**config.mk**
```make
export PLATFORM = ihp-sg13g2
export DESIGN_NAME = bus_xfer_seq
export DESIGN_NICKNAME = d
export VERILOG_FILES = /design/src/rtl/bus_xfer_seq.sv
export SDC_FILE = /design/constraint.sdc
export NUM_CORES = 1
export LEC_CHECK = 0
export BUFFER_PORTS_ARGS = -buffer_cell sg13g2_buf_4
export CAP_MARGIN = 20
export CORE_UTILIZATION = 58
export CTS_BUF_LIST = sg13g2_buf_4 sg13g2_buf_8 sg13g2_buf_16
export DETAILED_ROUTE_END_ITERATION = 16
export HOLD_SLACK_MARGIN = 0.06
export PLACE_DENSITY = 0.91
export REMOVE_ABC_BUFFERS = 1
export SLEW_MARGIN = 5
export SYNTH_ARGS = -nofsm -noshare
export SYNTH_HDL_FRONTEND = slang
export SYNTH_SLANG_ARGS = --single-unit
```
**constraint.sdc**
```tcl
create_clock -name cp -period 1.4 [get_ports cp]
set_input_delay 0.07 -clock cp [delete_from_list [all_inputs] [get_ports cp]]
set_output_delay 0.07 -clock cp [all_outputs]
set_load 0.03 [all_outputs]
```
**src/rtl/bus_xfer_seq.sv**
```systemverilog
// bus_xfer_seq: drives oen/cp of a 74xx374 bank for one src->dst bus copy.
// In: cp, mrn, req, src, dst.  Out: busy, done, err, oen_o (act-low), ld_o.
module bus_xfer_seq #(
  parameter int NREG   = 8,
  parameter int SETTLE = 1,
  parameter int HOLD   = 1,
  parameter int IW     = $clog2(NREG)
) (
  input  logic            cp,
  input  logic            mrn,
  input  logic            req,
  input  logic [IW-1:0]   src,
  input  logic [IW-1:0]   dst,
  output logic            busy,
  output logic            done,
  output logic            err,
  output logic [NREG-1:0] oen_o,
  output logic [NREG-1:0] ld_o
);

  typedef enum logic [2:0] {
    S_IDLE,
    S_DRIVE,
    S_LATCH,
    S_TAIL,
    S_DONE
  } state_e;

  localparam logic [3:0] SET_M1 = 4'(SETTLE - 1);
  localparam logic [3:0] HLD_M1 = 4'((HOLD > 0) ? HOLD - 1 : 0);
  localparam logic [IW:0] NREG_W = (IW+1)'(NREG);

  state_e          state_q;
  logic [3:0]      cnt_q;
  logic [IW-1:0]   src_q;
  logic [IW-1:0]   dst_q;
  logic [NREG-1:0] oen_q;
  logic [NREG-1:0] ld_q;
  logic            busy_q;
  logic            done_q;
  logic            err_q;
  logic            acc_ok;

  function automatic logic [NREG-1:0] dec(
    input logic [IW-1:0] i
  );
    logic [NREG-1:0] m;
    for (int k = 0; k < NREG; k++) begin
      m[k] = (i == IW'(k));
    end
    return m;
  endfunction

  // Non-power-of-two banks leave index codes with no register behind them.
  assign acc_ok = (src != dst)
               && ({1'b0, src} < NREG_W)
               && ({1'b0, dst} < NREG_W);

  always_ff @(posedge cp or negedge mrn) begin
    if (!mrn) begin
      state_q <= S_IDLE;
      cnt_q   <= '0;
      src_q   <= '0;
      dst_q   <= '0;
      oen_q   <= '1;
      ld_q    <= '0;
      busy_q  <= 1'b0;
      done_q  <= 1'b0;
      err_q   <= 1'b0;
    end else begin
      done_q <= 1'b0;
      err_q  <= 1'b0;
      ld_q   <= '0;
      unique case (state_q)
        S_IDLE: begin
          if (req) begin
            if (acc_ok) begin
              src_q   <= src;
              dst_q   <= dst;
              oen_q   <= ~dec(src);
              busy_q  <= 1'b1;
              cnt_q   <= SET_M1;
              state_q <= S_DRIVE;
            end else begin
              err_q <= 1'b1;
            end
          end
        end
        S_DRIVE: begin
          if (cnt_q == 4'd0) begin
            ld_q    <= dec(dst_q);
            state_q <= S_LATCH;
          end else begin
            cnt_q <= cnt_q - 4'd1;
          end
        end
        S_LATCH: begin
          if (HOLD > 0) begin
            cnt_q   <= HLD_M1;
            state_q <= S_TAIL;
          end else begin
            oen_q   <= '1;
            busy_q  <= 1'b0;
            done_q  <= 1'b1;
            state_q <= S_DONE;
          end
        end
        S_TAIL: begin
          if (cnt_q == 4'd0) begin
            oen_q   <= '1;
            busy_q  <= 1'b0;
            done_q  <= 1'b1;
            state_q <= S_DONE;
          end else begin
            cnt_q <= cnt_q - 4'd1;
          end
        end
        S_DONE: begin
          state_q <= S_IDLE;
        end
        default: begin
          oen_q   <= '1;
          busy_q  <= 1'b0;
          state_q <= S_IDLE;
        end
      endcase
    end
  end

  assign busy  = busy_q;
  assign done  = done_q;
  assign err   = err_q;
  assign oen_o = oen_q;
  assign ld_o  = ld_q;

endmodule
```
### After elaboration in Yosys (flattened, before gate mapping)

Index checks and enable logic that the tools add are counted.

* output and inout port bits: 19
* bits in read-only memories: 0
* flip-flop bits (word level): 29
* bits of input ports: 9
* bits in latches: 0
* memories: 0
* bits in writable memories: 0

* $mul: 0
* add/subtract/negate cells: 1
* div/mod/pow operators: 0
* magnitude comparators: 0
* bitwise logic cells: 2
* shift operators: 0
* mux-type cells: 24
* reductions and logical operators: 11
* equality and inequality tests: 24

Operator list (number)
* $mux 8: 5
* $eq 3x3->1 const B: 9
* $pmux 8 s3: 1
* $eq 3x2->1 const B: 6
* $mux 3: 4
* $mux 4: 3
* $pmux 3 s4: 1
* $pmux 4 s3: 1
* $reduce_and 4->1: 3
* $ne 2x2->1 const B: 5
* $eq 3x1->1 const B: 3
* $logic_not 3->1: 3
* $mux 1: 8
* $not 8->8: 1
* $logic_not 4->1: 1
* $sub 4x1->4 const B: 1
* $ne 3x3->1: 1
* $pmux 1 s3: 1
* $reduce_and 3->1: 1
* $reduce_bool 3->1: 1
* $reduce_or 3->1: 1
* $reduce_or 2->1: 1
* $not 1->1: 1

### Logic depth before layout (Yosys ltp)

* depth in word-level cells: 5
* mapped depth: 6
* gate-level depth less buffers: 4

### Worst setup path after synthesis

OpenSTA, ideal clock, no wires.

* kind: register to register
* start point: register cnt_q[0]
* end point: register oen_q[0], in the netlist oen_o[0]
* setup slack: 0.427 ns
* data arrival time: 0.851 ns
* stages on the path, launching flop included: 7
* clock period less this slack: 0.973 ns
* setup time: 0.122 ns
* buffers on the path: 2
* data required time: 1.278 ns
* path through: dfrbpq_1 or4_1 buf_4 o21ai_1 buf_4 nor2_1 mux2_1

* word-level cells in the longest chain between the ends: 3

RTL lines
* start, declared: RTL line 34 `logic [3:0] cnt_q;`
* start signal, assigned: RTL line 94 `cnt_q <= cnt_q - 4'd1;`
* start signal, assigned: RTL line 115 `cnt_q <= cnt_q - 4'd1;`
* $logic_not 4->1: RTL line 109 `if (cnt_q == 4'd0) begin`
* $ne 2x2->1 (no source line)
* $reduce_and 4->1 (no source line)
* end signal, assigned: RTL line 80 `oen_q <= ~dec(src);`
* end, declared: RTL line 37 `logic [NREG-1:0] oen_q;`

No other way between the ends.
A chain may end at the register's enable or synchronous reset.

### Worst setup path in the final report

* start point: register cnt_q[0]
* end point: register oen_q[2], in the netlist oen_o[2]

The elaborated chain is that of the path after synthesis.

==> impl_metrics.csv <==
group,metric,value,unit
sta,finalMaxSlewViolations,0,
critical_path,rr_worst_depth,5,
synth,seq_area_frac_synth,0.592,
finish,num-nets-final,180,
clock_network,clk_path_buf_depth,2,
critical_path,cp_max_fo,7,
sta,finalCriticalPeriod,1210,ps
drt,metal2_length,2300,um
run_status,outcome,"finished clean",
clock_network,cts_buffers,9,
sta,drv_fanout,0,
critical_path,r2r_start,"cnt_q[0]$_DFFE_PN0P_",
floorplanning,io_pins,28,
clock_network,clk_latency,210,ps
drt,dr.pass1.iters,4,
hold_path,hp-class,"in -> reg",
sta,fin_skew,4.25,ps
floorplanning,num_rows,16,
drt,drcViolationCount,0,
synth,synth_area,2400,um^2
drt,wl_per_cell,23.3,um
synth,synth_top_area_frac,0.592,
critical_path,critPathLaunch,"cnt_q[0]$_DFFE_PN0P_",
sta,setup-tns-final,0,ps
placed_design,post-place-ws,213,ps
power_and_ir_drop,pwr-share-clk,0.169,
job,cap_violations,0,
clock_network,cts_tree,"done",
synth,synth.largest_area_cell,"dfrbpq_1",
placed_design,dp_hpwl,3030,um
power_and_ir_drop,pwr_density_cell,867,nW/um^2
hold_path,hold_end,"err$_DFF_PN0_",
global_routing,grt_max_degree,9,
power_and_ir_drop,pwr-share-seq,0.570,
global_routing,overflow,0,
finish,layout_common_cells,"37 x buf_4, 29 x dfrbpq_1, 22 x nor3_1",
clock_network,path_clk_slew,40,ps
finish,nFillCells,143,
sta,finalSetupViolations,0,
global_routing,grt_pass1_wl,6600,um
sta,hold_viol_final,0,
power_and_ir_drop,combPwrFrac,0.261,
finish,final_common_cell,"buf_4",
synth,synthDistinctLibCells,24,
power_and_ir_drop,ir_worst_vdd,4610,uV
finish,area_delta_synth_final,24.8,%
power_and_ir_drop,intPower,1.94,mW
drt,via_per_inst,5.96,
drt,drt-initial-drc-count,43,
synth,synth_cells,127,
floorplanning,fp.dieW,99.3,um
sta,worst_pin_slew,223,ps
global_routing,grt_use_total,0.0642,
hold_path,whs_path_depth,3,
floorplanning,start_util,0.622,
critical_path,critPathRequiredTime,1500,ps
hold_path,hold_path_startpoint,"req",
placed_design,portBuffers,27,
clock_network,cts_setup_buffers,0,
global_routing,first_global_vias,1049,
finish,diodes,0,
critical_path,crit_path_end_kind,"flop",
floorplanning,chipHeight,99.3,um
critical_path,critPathKind,"reg -> reg",
floorplanning,die-area,9870,um^2
clock_network,clockRootBuffer,"buf_4",
floorplanning,coreArea,3860,um^2
clock_network,cts_resized,0,
drt,metal3_wirelength,1540,um
drt,wirelength,4000,um
sta,worst_slack,189,ps
global_routing,antenna_found_initial,0,
synth,synth.avg_cell_area,18.9,um^2
drt,dr_total_vias,1025,
critical_path,crit_arrival,1310,ps
clock_network,cts.sinks,29,
clock_network,htree_levels,3,
drt,ant_nets,0,
placed_design,gp_congestion,0.456,
power_and_ir_drop,p_sw,0.654,mW
sta,min_period_over_period,0.865,
finish,drive_gt1_frac,0.227,
sta,rsz0062_at_grt,"false",
synth,synth_seq_cells,29,
power_and_ir_drop,p_leak,78.4,nW
sta,slew-limit-headroom,0.911,
synth,synth_warnings,1,
power_and_ir_drop,power_switching_share,0.252,
floorplanning,taps,0,
critical_path,reg2reg_slack,190,ps
drt,wl_metal4,157,um
synth,synth_area_leaders,"dfrbpq_1 59%, mux2_1 8.3%, nor3_1 8.3%",
clock_network,cts_hold_buf,4,
critical_path,timing.rr.end,"oen_o[2]$_DFFE_PN1P_",
sta,fmax,826,MHz
critical_path,critPathLaunchType,"flop",
layer usage:
layer	global-route usage	up-vias	share of wire
Metal3	0.0832	26	0.39
Metal4	0.00305	0	0.039
Metal2	0.184	461	0.57
Metal1	-	538	-
Metal5	0	-	0
worst max-delay path, cell delays in order (launching register included):
cell and delay (ps):
dfrbpq_1 230, or4_1 300, o21ai_1 190, buf_1 190
nor2_1 60, mux2_1 120
registers in the layout, summed over array words and instances, names as in the netlist:
register / count
busy: 1
ld_o: 8
cnt_q: 4
state_q: 3
dst_q: 3
oen_o: 8
err: 1
done: 1
logic make-up after synthesis:
| group | synth area share |
|---|---|
| buffers and inverters | 0.0627 |
| AO/OA/AOI/OAI | 0.0446 |
| XOR/XNOR | 0.0242 |
| multiplexers | 0.0831 |
| flip-flops | 0.592 |
| AND/OR/NAND/NOR | 0.194 |
power groups by stage:
| stage | Sequential (mW) | Combinational, mW | Clock [mW] |
|---|---|---|---|
| after global routing | 1.50 | 0.744 | 0.484 |
| final | 1.48 | 0.678 | 0.439 |
| after floorplan | 1.53 | 0.374 | 0 |
| after global placement | 1.49 | 0.653 | 0 |
| after detailed placement | 1.49 | 0.673 | 0 |
| after CTS | 1.48 | 0.684 | 0.449 |
area by class of cell:
| type | instances | area (um^2) | area share |
|---|---|---|---|
| Sequential cell | 29 | 1420 | 0.474 |
| Clock buffer | 9 | 131 | 0.0436 |
| Multi-Input combinational cell | 77 | 829 | 0.277 |
| Timing Repair Buffer | 36 | 501 | 0.167 |
| Inverter | 18 | 98.0 | 0.0327 |
| Clock inverter | 3 | 16.3 | 0.00545 |
synthesized netlist by cell type, drive strengths merged:
library cell	count
nand4	1
buf	3
nor2b	2
and2	1
xnor2	4
or2	2
nand2	3
a21oi	2
nand2b	2
nor4	1
inv	18
or4	1
nand3	2
mux2	11
nor2	13
nor3	22
nand3b	2
o21ai	3
dfrbpq	29
a21o	4
a22oi	1
stage by stage:
| step | hold WS (ps) | util | cell area (um^2) | std cells | total power [mW] |
|---|---|---|---|---|---|
| 2_1_floorplan | 167 | - | 2350 | 124 | 1.90 |
| 3_3_place_gp | 270 | 0.721 | 2780 | 156 | 2.14 |
| 3_5_place_dp | 274 | 0.721 | 2780 | 156 | 2.17 |
| 4_1_cts | 61.0 | 0.776 | 3000 | 172 | 2.61 |
| 5_1_grt | 63.1 | 0.776 | 3000 | 172 | 2.73 |
| 6_report | 61.3 | 0.776 | 3000 | 172 | 2.60 |
worst max-delay path by stage:
stage | endpoint | cells after the start
after global routing | oen_o[2]$_DFFE_PN1P_ | 5
after detailed placement | oen_o[3]$_DFFE_PN1P_ | 5
after global placement | oen_o[2]$_DFFE_PN1P_ | 5
final | oen_o[2]$_DFFE_PN1P_ | 5
after floorplan | oen_o[0]$_DFFE_PN1P_ | 4
after CTS | oen_o[7]$_DFFE_PN1P_ | 5
Note: power is estimated with default switching activity, not from simulation.
